==> src/rtl/muxn_rr_st_pkg.sv <==
// Shared constants for the mux family: the selection-mode encoding
// used on every Mode port, so later muxes decode it the same way.
package muxn_rr_st_pkg;

  typedef enum logic {
    MODE_FIXED = 1'b0,
    MODE_RR    = 1'b1
  } mux_mode_e;

endpackage

==> src/rtl/muxn_rr_st_rr_pick.sv <==
// Rotating-priority picker: returns the first requester at or after
// ptr, wrapping past N-1 back to 0. Purely combinational so it can be
// dropped into any arbiter that keeps its own pointer register.
module rr_pick #(
  parameter int N     = 4,
  parameter int SEL_W = $clog2(N)
) (
  input  logic [N-1:0]     req,
  input  logic [SEL_W-1:0] ptr,
  output logic [SEL_W-1:0] gnt_idx,
  output logic             gnt_any
);

  int w_idx;

  // Walk N slots starting at ptr; the explicit subtract-N wrap keeps
  // non-power-of-two channel counts correct.
  always_comb begin
    gnt_idx = '0;
    gnt_any = 1'b0;
    w_idx   = 0;
    for (int i = 0; i < N; i++) begin
      w_idx = int'(ptr) + i;
      if (w_idx >= N) begin
        w_idx = w_idx - N;
      end
      if (!gnt_any && (w_idx < N) && req[w_idx]) begin
        gnt_any = 1'b1;
        gnt_idx = SEL_W'(w_idx);
      end
    end
  end

endmodule

==> src/rtl/muxn_rr_st.sv <==
// N-to-1 registered mux with valid/ready on every channel. Mode picks
// between a fixed select and round-robin arbitration; one output
// register gives a 1-cycle latency at full throughput.
module muxn_rr_st
  import muxn_rr_st_pkg::*;
#(
  parameter int WIDTH = 8,
  parameter int N     = 4,
  parameter int SEL_W = $clog2(N)
) (
  input  logic               Clk,
  input  logic               Rst,
  input  logic [N*WIDTH-1:0] In,
  input  logic [N-1:0]       InValid,
  output logic [N-1:0]       InReady,
  input  logic [SEL_W-1:0]   S,
  input  logic               Mode,
  output logic [WIDTH-1:0]   Out,
  output logic [SEL_W-1:0]   OutSel,
  output logic               OutValid,
  input  logic               OutReady
);

  logic [SEL_W-1:0] r_ptr;
  logic [WIDTH-1:0] r_out;
  logic [SEL_W-1:0] r_outSel;
  logic             r_outValid;

  logic [SEL_W-1:0] w_rrIdx;
  logic             w_rrAny;
  logic             w_fixAny;
  logic [SEL_W-1:0] w_gntIdx;
  logic             w_gntAny;
  logic             w_load;
  logic             w_xfer;
  logic [WIDTH-1:0] w_gntData;
  logic [SEL_W-1:0] w_ptrNext;

  rr_pick #(
    .N     (N),
    .SEL_W (SEL_W)
  ) u_rrPick (
    .req     (InValid),
    .ptr     (r_ptr),
    .gnt_idx (w_rrIdx),
    .gnt_any (w_rrAny)
  );

  // Fixed-mode grant: an out-of-range select never grants, even when
  // N is not a power of two and S can encode extra values.
  always_comb begin
    w_fixAny = 1'b0;
    if (int'(S) < N) begin
      w_fixAny = InValid[S];
    end
  end

  // Mode mux between the fixed select and the round-robin picker.
  always_comb begin
    w_gntIdx = S;
    w_gntAny = w_fixAny;
    if (Mode == MODE_RR) begin
      w_gntIdx = w_rrIdx;
      w_gntAny = w_rrAny;
    end
  end

  // The output stage can take a word when empty or draining this cycle;
  // reset blocks all transfers so InReady is quiet during Rst.
  assign w_load = !r_outValid || OutReady;
  assign w_xfer = !Rst && w_load && w_gntAny;

  // Per-channel ready and selected data, one-hot on the granted index.
  always_comb begin
    InReady   = '0;
    w_gntData = '0;
    for (int k = 0; k < N; k++) begin
      if (w_gntIdx == SEL_W'(k)) begin
        InReady[k] = w_xfer;
        w_gntData  = In[k*WIDTH +: WIDTH];
      end
    end
  end

  // Pointer moves one past the winner with an explicit wrap at N-1.
  assign w_ptrNext = (int'(w_gntIdx) == N - 1) ? '0 : w_gntIdx + SEL_W'(1);

  // Output register and round-robin pointer; reset wins over everything.
  always_ff @(posedge Clk) begin
    if (Rst) begin
      r_out      <= '0;
      r_outSel   <= '0;
      r_outValid <= 1'b0;
      r_ptr      <= '0;
    end else if (w_xfer) begin
      r_out      <= w_gntData;
      r_outSel   <= w_gntIdx;
      r_outValid <= 1'b1;
      if (Mode == MODE_RR) begin
        r_ptr <= w_ptrNext;
      end
    end else if (r_outValid && OutReady) begin
      r_outValid <= 1'b0;
    end
  end

  assign Out      = r_out;
  assign OutSel   = r_outSel;
  assign OutValid = r_outValid;

endmodule

==> config.mk <==
export PLATFORM = asap7
export DESIGN_NAME = muxn_rr_st
export DESIGN_NICKNAME = d
export VERILOG_FILES = /design/src/rtl/muxn_rr_st_pkg.sv /design/src/rtl/muxn_rr_st_rr_pick.sv /design/src/rtl/muxn_rr_st.sv
export SDC_FILE = /design/constraint.sdc
export NUM_CORES = 1
export LEC_CHECK = 0
export ABC_AREA = 1
export BUFFER_PORTS_ARGS = -buffer_cell BUFx2_ASAP7_75t_R
export CORE_MARGIN = 1.2
export CORE_UTILIZATION = 45
export CORNER = WC
export CTS_CLUSTER_DIAMETER = 10
export CTS_CLUSTER_SIZE = 8
export DETAILED_ROUTE_END_ITERATION = 8
export GPL_ROUTABILITY_DRIVEN = 0
export HOLD_SLACK_MARGIN = 10.0
export PLACE_DENSITY = 0.71
export SYNTH_ARGS = -nofsm -noshare
export SYNTH_HDL_FRONTEND = slang
export SYNTH_SLANG_ARGS = --single-unit
==> constraint.sdc <==
# times in ps, capacitances in fF
create_clock -name Clk -period 840 [get_ports Clk]
set_input_delay 84 -clock Clk [delete_from_list [all_inputs] [get_ports Clk]]
set_output_delay 84 -clock Clk [all_outputs]
set_load 3 [all_outputs]
==> impl_summary.txt, run 1 <==
----------------------------------------------------
[STA]
  Final Cycle Share ... 90.8%
  Final hold vios ... 0
  Maximum operating frequency ... 1310 MHz
  Period minus WS final ... 763 ps
  Final max-slew violation count ... 0
  Setup TNS ... 0 ps
  Largest clock skew in the final design ... 6.20 ps
  Transition time at the pin with the least slew margin ... 149 ps
  Setup Viol. Count Final ... 0
  Setup repair after global routing missed its margin ... no
  Worst slew margin relative to its limit ... 53.6%

[Place]
  Count of port buffers added during placement ... 56
  Post-DP HPWL ... 443 um

[Routing]
  Via count ... 1935
  Mean number of vias per cell ... 5.71
  DRC Markers ... 0
  Mean routed wirelength per cell ... 1.50 um
  Number of detailed-routing iterations run before antenna repair ... 3
  Number of violations reported at the end of detailed-routing iteration 0 ... 15
  Wire length on M2 ... 188 um
  Remaining antenna violation count after routing ... 0
  Routed wl M4 ... 49 um
  Sum of M3 wire segment lengths after detailed routing ... 233 um
  Post-detailed-routing wire length ... 507 um

[CTS]
  Clock-pin slew on the worst setup and hold paths ... 41 ps
  Insertion delay of the later-clocked pin in the worst-skew pair ... 63 ps
  Clock sinks ... 13
  Hold-fix buffers at CTS ... 0
  Maximum buffer depth of the clock tree ... 2
  Clock tree from TritonCTS ... built
  Number of H-tree levels ... 1
  Clock tree root buffer cell ... BUFx2
  # resized after CTS ... 0
  Number of buffers created by CTS ... 3
  Post-CTS Setup Repair Bufs ... 0

[Logic synthesis]
  Synth top area share ... 16.3%
  Number of distinct library cells after synthesis ... 25
  YS warnings ... 1
  Synth Area per Inst ... 0.106 um^2
  Share of synthesized area occupied by flip-flops and latches ... 15.4%
  Cells after synthesis ... 233
  Largest area contributor in the netlist ... NOR3x1
  Share of flip-flops with an asynchronous set or reset ... 0%
  Netlist area before placement ... 24.6 um^2
  Top cells by area, synth ... NOR3x1, DFFHQNx1, NOR2x1, INVx1, AOI21x1
  Main flop type after synthesis ... DFFHQNx1
  Synthesis-stage register bit count ... 13
  Mapped Nets ... 275

[Global route]
  M3 demand-to-capacity share in global routing ... 13.3%
  Grt ovf ... 0
  Via count of the first global-routing pass ... 1920
  Global-route wire length before repair ... 857 um
  Global routing usage on M4 ... 1.79%
  Top Usage Layer GRT ... M2
  Overall Global Routing Usage ... 6.75%
  M2 Track Usage GR ... 14.5%
  Largest net degree at the start of global routing ... 16

[Layout]
  Number of nets in the final layout ... 330
  Antenna Cells ... 0
  Commonest non-fill, non-tap cell in the layout ... BUFx2
  Share of the core filled with cells ... 57.3%
  Fraction of final layout cells sized beyond drive strength 1 ... 30.0%
  Most frequent cells in the layout ... BUFx2, INVx1, NOR2x1, NOR3x1, NAND2x1
  Layout area overhead ... 20.0%

[Critical path]
  Worst setup path category ... flop to output port
  Type of element capturing the critical path ... output port
  CP Launch Type ... flop
  Required time of the critical path ... 756 ps
  Arrival time of the worst setup path ... 679 ps
  R2r worst-path depth ... 13
  Top fanout value on the critical path ... 15

[Power and ir drop]
  Pleak ... 297 nW
  Share of total power in sequential cells ... 27.1%
  Power density relative to cell area ... 2180 nW/um^2
  Clock share of power ... 13.5%
  IR Drop Worst-Case VDD ... 0.556 mV
  PnR Total Power ... 0.0643 mW
  Net Sw Frac ... 45.6%
  Cell internal pwr ... 0.0346 mW
  Power dissipated by switching net loads ... 0.0293 mW
  Portion of total power attributed to combinational logic ... 59.4%

[Floorplanning]
  Placeable core region ... 51.6 um^2
  Floorplan die width ... 9.80 um
  Standard-cell rows ... 26
  Starting Density ... 47.8%
  Vertical extent of the die ... 9.80 um
  Full die area ... 96.0 um^2
  Number of top-level design ports ... 57

[Worst hold path]
  Class of the tightest hold or removal check ... input pin to flop
  Count of cells along the worst hold path ... 2

[Outcome]
  Outcome ... finished clean

[Job]
  Maximum Capacitance Violations ... 0

----------------------------------------------------
## final timing paths
path / slack [ps] / end / from
max: 77 / InReady[1] / r_ptr[0]$_SDFFE_PP0P_
min reg2reg: 98 / Out[1]$_SDFFE_PP0P_ / Out[1]$_SDFFE_PP0P_
min: 61 / OutSel[0]$_SDFFE_PP0P_ / Rst
max reg2reg: 177 / Out[2]$_SDFFE_PP0P_ / r_ptr[0]$_SDFFE_PP0P_
## per-layer routing
layer | part of all wire, % | vias to the layer above
M1 | - | 829
M2 | 37 | 963
M3 | 46 | 104
M4 | 9.7 | 39
M5 | 7.1 | 0
M6 | 0 | 0
M7 | 0 | -
## synth_stat cells, drive strengths merged, types with 2 or more instances
library cell	count
DFFHQN	13
OA21	11
OR3	2
NAND2	26
INV	57
NOR2	32
OAI21	13
BUF	11
AO21	11
AOI21	18
AND2	3
NOR3	25
NAND3	5
AND3	2
## metrics by stage
stage               setup WS [ps]  hold slack [ps]  instances  area [um^2]
floorplan                     306             95.2        233         24.6
global placement              163             98.0        335         29.2
detailed placement            154             97.3        335         29.2
CTS                          74.6             57.8        339         29.5
global route                 35.5             61.4        339         29.5
finish                       76.9             61.1        339         29.5
## area by class of cell
class                   instances  area, um^2
repair buffers                 61        4.45
clock buffers                   4       0.292
fillers                       327        22.0
well taps                      52        1.52
multi-input cells             152        17.0
inverters                      57        2.54
flip-flops and latches         13        3.79
## logic make-up (layout without fill, tap and decap cells)
family	Yosys count	in the layout	share of synthesized area, %
AO/OA/AOI/OAI	55	55	24.2
AND/OR/NAND/NOR	95	95	43.3
XOR/XNOR	2	2	1.30
flip-flops	13	13	15.4
buffers and inverters	68	122	15.7
## worst max-delay path, cell delays in order (launching register included)
cell,delay (ps)
DFFHQNx1,91
BUFx2,89
NOR2x1,44
NOR2x1,40
NAND2x1,27
OR3x1,50
NAND2x1,32
AOI21x1,54
INVx1,97
NOR2x1,42
BUFx2,45
## power groups by stage
stage,combinational [mW],clock (mW),sequential [mW]
after floorplan,0.0328,0,0.0179
after global placement,0.0382,0,0.0180
after detailed placement,0.0384,0,0.0180
after CTS,0.0385,0.00891,0.0174
after global routing,0.0404,0.00922,0.0175
final,0.0382,0.00866,0.0174
## registers in the layout, summed over array words and instances, names as in the netlist
name,flops
Out,8
OutSel,2
r_ptr,2
OutValid,1
No activity file was read; power rests on OpenSTA's default activity.
==> run 2: changes to the inputs <==
--- a/config.mk
+++ b/config.mk
@@ -6,16 +6,16 @@
 export NUM_CORES = 1
 export LEC_CHECK = 0
 export ABC_AREA = 1
-export BUFFER_PORTS_ARGS = -buffer_cell BUFx2_ASAP7_75t_R
-export CORE_MARGIN = 1.2
 export CORE_UTILIZATION = 45
 export CORNER = WC
+export CTS_BUF_LIST = BUFx16f_ASAP7_75t_R
 export CTS_CLUSTER_DIAMETER = 10
 export CTS_CLUSTER_SIZE = 8
 export DETAILED_ROUTE_END_ITERATION = 8
+export DONT_BUFFER_PORTS = 1
 export GPL_ROUTABILITY_DRIVEN = 0
 export HOLD_SLACK_MARGIN = 10.0
-export PLACE_DENSITY = 0.71
+export PLACE_DENSITY = 0.61
 export SYNTH_ARGS = -nofsm -noshare
 export SYNTH_HDL_FRONTEND = slang
 export SYNTH_SLANG_ARGS = --single-unit
==> run 2 against run 1 <==
Combinational power down 15%. Sequential share of layout area is 1.6 points higher. Wire length is 7.7% lower. Setup slack improved by 40 ps.
==> impl_summary.txt, run 2 (synthesis gave the netlist of run 1 again) <==
----------------------------------------------------
[Routing]
  DRC Markers ... 0 (unchanged)
  Mean routed wirelength per cell ... 1.64 um (+9.8%)
  Via count ... 1732 (-10%)
  Wire length on M2 ... 197 um (+4.8%)
  Remaining antenna violation count after routing ... 0 (unchanged)
  Routed wl M4 ... 35 um (-29%)
  Post-detailed-routing wire length ... 468 um (-7.7%)
  Number of violations reported at the end of detailed-routing iteration 0 ... 44 (+29)
  Mean number of vias per cell ... 6.08 (+6.5%)
  Number of detailed-routing iterations run before antenna repair ... 3 (unchanged)
  Sum of M3 wire segment lengths after detailed routing ... 197 um (-15%)

[Critical path]
  Worst flop-to-flop path startpoint ... r_ptr[0]$_SDFFE_PP0P_
  Most repeated library cell on the critical path ... NAND2x1
  Reg2Reg Capture Point ... Out[3]$_SDFFE_PP0P_
  Top fanout value on the critical path ... 14 (-1)
  Required time of the critical path ... 756 ps (about the same)
  R2r worst-path depth ... 12 (-1)
  Flop2flop setup slack ... 166 ps (-11 ps)
  Type of element capturing the critical path ... output port
  Critical path, cell by cell ... NAND2x1 > INVx1 > NOR2x1 > NAND2x1 > OR3x1 > NAND2x1 > AOI21x1 > INVx1 > NOR2x1
  Worst setup path category ... flop to output port
  Arrival time of the worst setup path ... 640 ps (-40 ps)
  CP Launch Type ... flop
  Library cell contributing the largest single delay on the critical path ... DFFHQNx1
  Slowest cell delay on critical path ... 161 ps (+64 ps)

[CTS]
  Post-CTS Setup Repair Bufs ... 0 (unchanged)
  Maximum buffer depth of the clock tree ... 2 (unchanged)
  Number of H-tree levels ... 1 (unchanged)
  Clock sinks ... 13 (unchanged)
  Insertion delay of the later-clocked pin in the worst-skew pair ... 49 ps (-14 ps)
  Clock tree from TritonCTS ... built
  Hold-fix buffers at CTS ... 0 (unchanged)
  # resized after CTS ... 0 (unchanged)
  Number of buffers created by CTS ... 3 (unchanged)
  Clock tree root buffer cell ... BUFx16f
  Clock-pin slew on the worst setup and hold paths ... 13 ps (-28 ps)

[STA]
  Final hold vios ... 0 (unchanged)
  Setup Viol. Count Final ... 0 (unchanged)
  Smallest hold slack ... 26.7 ps (-34.4 ps)
  Largest clock skew in the final design ... 1.88 ps (-4.32 ps)
  Setup repair after global routing missed its margin ... no
  Maximum operating frequency ... 1380 MHz (+5.5%)
  Transition time at the pin with the least slew margin ... 237 ps (+88.8 ps)
  Setup TNS ... 0 ps (unchanged)
  Worst slew margin relative to its limit ... 25.8% (-28 points)
  Final max-slew violation count ... 0 (unchanged)
  Period minus WS final ... 724 ps (-39.5 ps)
  Final Cycle Share ... 86.1% (-4.7 points)

[Layout]
  Most frequent cells in the layout ... INVx1, NOR2x1, NOR3x1, NAND2x1, AOI21x1
  Number of nets in the final layout ... 274 (-17%)
  Commonest non-fill, non-tap cell in the layout ... INVx1
  Fraction of final layout cells sized beyond drive strength 1 ... 12.6% (-17 points)
  Antenna Cells ... 0 (unchanged)
  Number of inserted filler cells in the final layout ... 303 (-7.3%)
  Layout area overhead ... 6.51%
  Layout Cells excl Fill ... 285 (-16%)
  Number of flip-flops under the largest register name ... 8 (unchanged)

[Global route]
  M2 Track Usage GR ... 15.9% (+1.4 points)
  Largest net degree at the start of global routing ... 15 (-1)
  Global-route wire length before repair ... 752 um (-12%)
  Via count of the first global-routing pass ... 1685 (-12%)
  Top Usage Layer GRT ... M2
  Overall Global Routing Usage ... 6.66% (-0.097 points)
  Global routing usage on M4 ... 1.54% (-0.25 points)
  M3 demand-to-capacity share in global routing ... 11.9% (-1.4 points)
  Grt ovf ... 0 (unchanged)

[Job]
  Maximum Capacitance Violations ... 0 (unchanged)

[Floorplanning]
  Standard-cell rows ... 27 (+3.8%)
  Vertical extent of the die ... 9.40 um (-4.1%)
  Placeable core region ... 53.5 um^2 (+3.8%)
  Starting Density ... 46.0% (-1.8 points)
  Floorplan die width ... 9.40 um (-4.1%)
  Full die area ... 88.3 um^2 (-8.0%)
  Number of top-level design ports ... 57 (unchanged)

[Worst hold path]
  Count of cells along the worst hold path ... 1 (-1)
  End point of the most critical hold path ... OutSel[0]$_SDFFE_PP0P_
  Hold Crit Start ... Rst
  Class of the tightest hold or removal check ... input pin to flop

[Outcome]
  Outcome ... finished clean

[Place]
  Post-DP HPWL ... 406 um (-8.5%)
  Count of port buffers added during placement ... 0 (-100%)
  Placed Cells ... 281 (-16%)

[Power and ir drop]
  Power density relative to cell area ... 2930 nW/um^2 (+34%)
  PnR Total Power ... 0.0768 mW (+19%)
  IR Drop Worst-Case VDD ... 0.971 mV (+75%)
  Pleak ... 252 nW (-15%)

----------------------------------------------------
==> run 2: area by class of cell <==
| cell class | count | area [um^2] | share of cell area, % |
|---|---|---|---|
| clock inverter | 1 | 0.0437 | 0.167 |
| multi-input combinational | 152 | 17.0 | 64.6 |
| inverter | 57 | 2.54 | 9.67 |
| timing repair buffer | 5 | 0.365 | 1.39 |
| clock buffer | 3 | 0.962 | 3.67 |
| tap | 54 | 1.57 | 6.00 |
| sequential | 13 | 3.79 | 14.5 |
==> run 2: worst max-delay path by stage <==
stage | endpoint | start | slack [ps] | cells after the start
floorplan | InReady[3] | r_ptr[0]$_SDFFE_PP0P_ | 306 | 11
global placement | Out[0]$_SDFFE_PP0P_ | r_ptr[0]$_SDFFE_PP0P_ | 175 | 12
detailed placement | Out[0]$_SDFFE_PP0P_ | r_ptr[0]$_SDFFE_PP0P_ | 166 | 12
CTS | InReady[2] | r_ptr[0]$_SDFFE_PP0P_ | 117 | 10
global route | InReady[0] | r_ptr[0]$_SDFFE_PP0P_ | 91 | 9
finish | InReady[1] | r_ptr[0]$_SDFFE_PP0P_ | 116 | 9
==> run 2: layer usage <==
| layer | up-vias | part of all wire (%) |
|---|---|---|
| M7 | - | 0 |
| M6 | 0 | 0 |
| M5 | 0 | 8.1 |
| M4 | 38 | 7.5 |
| M3 | 95 | 42 |
| M2 | 882 | 42 |
| M1 | 717 | - |
==> run 2: power breakdown <==
part           switching, mW  total (mW)  internal (mW)
Combinational         0.0211      0.0326         0.0113
Sequential           0.00139      0.0182         0.0168
Clock                0.00655      0.0260         0.0194
==> run 2: metrics by stage <==
| stage | instance area, um^2 | setup WS [ps] | utilization (%) |
|---|---|---|---|
| final | 26.2 | 116 | 49.0 |
| after global routing | 26.2 | 91.3 | 49.0 |
| after CTS | 26.2 | 117 | 49.0 |
| after detailed placement | 25.2 | 166 | 47.1 |
| after global placement | 25.2 | 175 | 47.1 |
| after floorplan | 24.6 | 306 | - |
==> run 2: worst max-delay path, delay by kind of cell, from the launching register on <==
| family | cells | cell delay, ps |
|---|---|---|
| and+or+nand+nor | 6 | 277 |
| buffers and inverters | 2 | 94 |
| AOI/OAI and AO/OA | 1 | 54 |
| DFF | 1 | 161 |
==> run 3: changes to the inputs <==
--- a/config.mk
+++ b/config.mk
@@ -6,6 +6,8 @@
 export NUM_CORES = 1
 export LEC_CHECK = 0
 export ABC_AREA = 1
+export CELL_PAD_IN_SITES_DETAIL_PLACEMENT = 0
+export CELL_PAD_IN_SITES_GLOBAL_PLACEMENT = 1
 export CORE_UTILIZATION = 45
 export CORNER = WC
 export CTS_BUF_LIST = BUFx16f_ASAP7_75t_R
@@ -15,7 +17,7 @@
 export DONT_BUFFER_PORTS = 1
 export GPL_ROUTABILITY_DRIVEN = 0
 export HOLD_SLACK_MARGIN = 10.0
-export PLACE_DENSITY = 0.61
+export PLACE_DENSITY = 0.78
 export SYNTH_ARGS = -nofsm -noshare
 export SYNTH_HDL_FRONTEND = slang
 export SYNTH_SLANG_ARGS = --single-unit
==> run 3 against run 2 <==
First-iteration DRC count increased by 4.5%. Sequential cell count unchanged. Via count decreased by 0.46%. Clock skew decreased by 0.46 ps. Critical path depth unchanged. Setup slack got worse by 46 ps.
==> impl_summary.txt, run 3 (synthesis gave the netlist of run 1 again) <==
----------------------------------------------------
[Floorplanning]
  Starting Density ... 46.0% (unchanged)
  Full die area ... 88.3 um^2 (unchanged)
  Floorplan die width ... 9.40 um (unchanged)
  Placeable core region ... 53.5 um^2 (unchanged)
  Vertical extent of the die ... 9.40 um (unchanged)
  Number of top-level design ports ... 57 (unchanged)
  Standard-cell rows ... 27 (unchanged)

[Layout]
  Number of flip-flops under the largest register name ... 8 (unchanged)
  Most frequent cells in the layout ... INVx1, NOR2x1, NOR3x1, NAND2x1, AOI21x1
  Layout area overhead ... 6.27%
  Number of nets in the final layout ... 273 (-0.36%)
  Number of inserted filler cells in the final layout ... 313 (+3.3%)
  Commonest non-fill, non-tap cell in the layout ... INVx1
  Share of the core filled with cells ... 48.9% (-0.11 points)
  Antenna Cells ... 0 (unchanged)
  Fraction of final layout cells sized beyond drive strength 1 ... 12.2% (-0.38 points)

[Global route]
  Largest net degree at the start of global routing ... 17 (+2)
  Grt ovf ... 0 (unchanged)
  Overall Global Routing Usage ... 6.68% (+0.023 points)
  Via count of the first global-routing pass ... 1722 (+2.2%)
  Global-route wire length before repair ... 738 um (-1.9%)

[STA]
  Maximum operating frequency ... 1300 MHz (-5.9%)
  Final max-slew violation count ... 0 (unchanged)
  Final hold vios ... 0 (unchanged)
  Setup TNS ... 0 ps (unchanged)
  Setup Viol. Count Final ... 0 (unchanged)
  Final Cycle Share ... 91.6% (+5.4 points)
  Worst slew margin relative to its limit ... 27.8% (+1.9 points)
  Setup repair after global routing missed its margin ... no
  Transition time at the pin with the least slew margin ... 231 ps (-6.22 ps)
  Period minus WS final ... 769 ps (+45.7 ps)
  Largest clock skew in the final design ... 1.42 ps (-0.456 ps)

[Outcome]
  Outcome ... finished clean

[CTS]
  Clock-pin slew on the worst setup and hold paths ... 13 ps (about the same)
  Maximum buffer depth of the clock tree ... 2 (unchanged)
  Number of H-tree levels ... 1 (unchanged)
  Insertion delay of the later-clocked pin in the worst-skew pair ... 49 ps (about the same)
  Hold-fix buffers at CTS ... 0 (unchanged)
  Clock sinks ... 13 (unchanged)
  Clock tree root buffer cell ... BUFx16f
  Clock tree from TritonCTS ... built
  Post-CTS Setup Repair Bufs ... 0 (unchanged)
  Number of buffers created by CTS ... 3 (unchanged)
  # resized after CTS ... 0 (unchanged)

[Place]
  Count of port buffers added during placement ... 0 (unchanged)
  Post-DP HPWL ... 392 um (-3.3%)

[Critical path]
  Critical path, cell by cell ... NAND2x1 > INVx1 > NOR2x1 > NAND2x1 > OR3x1 > NAND2x1 > AOI21x1 > INVx1 > NOR2x1
  Most repeated library cell on the critical path ... NAND2x1
  Worst setup path category ... flop to output port
  Flop2flop setup slack ... 190 ps (+24 ps)
  Slowest cell delay on critical path ... 158 ps (-3 ps)
  Type of element capturing the critical path ... output port
  Buf+Inv Stages, Crit Path ... 2 (unchanged)
  CP Launch Type ... flop
  Required time of the critical path ... 756 ps (about the same)
  Largest delay contributor family on the critical path ... simple AND/OR/NAND/NOR gates
  Top fanout value on the critical path ... 14 (unchanged)
  Arrival time of the worst setup path ... 685 ps (+46 ps)
  Library cell contributing the largest single delay on the critical path ... DFFHQNx1

[Routing]
  Post-detailed-routing wire length ... 462 um (-1.3%)
  DRC Markers ... 0 (unchanged)
  Remaining antenna violation count after routing ... 0 (unchanged)
  Mean number of vias per cell ... 6.07 (-0.11%)
  Number of violations reported at the end of detailed-routing iteration 0 ... 46 (+4.5%)
  Number of detailed-routing iterations run before antenna repair ... 2 (-1)
  Mean routed wirelength per cell ... 1.63 um (-0.93%)
  Via count ... 1724 (-0.46%)

[Power and ir drop]
  Power density relative to cell area ... 2920 nW/um^2 (-0.12%)
  IR Drop Worst-Case VDD ... 0.785 mV (-19%)
  Pleak ... 251 nW (-0.19%)

[Job]
  Maximum Capacitance Violations ... 0 (unchanged)

[Worst hold path]
  Class of the tightest hold or removal check ... input pin to flop

----------------------------------------------------
[run 3: cell count changes in the layout (fill, tap and decap cells not counted), sizes merged]
cell,before,now
BUF,8,7
[run 3: final timing paths]
kind	cells past startpoint	to	from
hold reg to reg	2	Out[4]$_SDFFE_PP0P_	Out[4]$_SDFFE_PP0P_
setup reg to reg	13	Out[2]$_SDFFE_PP0P_	r_ptr[0]$_SDFFE_PP0P_
setup / recovery	9	InReady[0]	r_ptr[0]$_SDFFE_PP0P_
hold / removal	1	OutSel[1]$_SDFFE_PP0P_	Rst
[run 3: metrics by stage]
| stage | setup slack, ps | hold WS, ps | total power [mW] | instance area (um^2) | std cells |
|---|---|---|---|---|---|
| 2_1_floorplan | 306 | 95.2 | 0.0507 | 24.6 | 233 |
| 3_3_place_gp | 133 | 76.9 | 0.0511 | 25.2 | 280 |
| 3_5_place_dp | 122 | 77.8 | 0.0512 | 25.2 | 280 |
| 4_1_cts | 67.4 | 24.3 | 0.0769 | 26.2 | 284 |
| 5_1_grt | 40.9 | 24.0 | 0.0793 | 26.2 | 284 |
| 6_report | 70.8 | 24.4 | 0.0765 | 26.2 | 284 |
[run 3: final cells by class]
cell class | count | area [um^2] | area share (%)
Multi-Input combinational cell | 152 | 17.0 | 64.8
Sequential cell | 13 | 3.79 | 14.5
Inverter | 57 | 2.54 | 9.69
Tap cell | 54 | 1.57 | 6.02
Clock buffer | 3 | 0.962 | 3.68
Timing Repair Buffer | 4 | 0.306 | 1.17
Clock inverter | 1 | 0.0437 | 0.167
[run 3: report_power, final]
group	switching (mW)	internal, mW
logic	0.0209	0.0113
registers	0.00137	0.0168
clock network	0.00648	0.0194
[run 3: worst register-to-register path: cells and delay by family (launching register included)]
kind | cells | stage delay, ps
flops | 1 | 171
simple gates | 6 | 182
compound gates | 4 | 118
buf+inv | 3 | 161
[run 3: layer usage]
layer  part of all wire (%)  vias to the layer above  wire length (um)  track usage, %
M7                        0                        -                 0               0
M6                        0                        0                 0               0
M5                      8.2                        0                38            4.09
M4                      6.7                       42                31            1.49
M3                       44                       83               201            11.8
M2                       41                      884               191            15.4
M1                        -                      715                 -               -
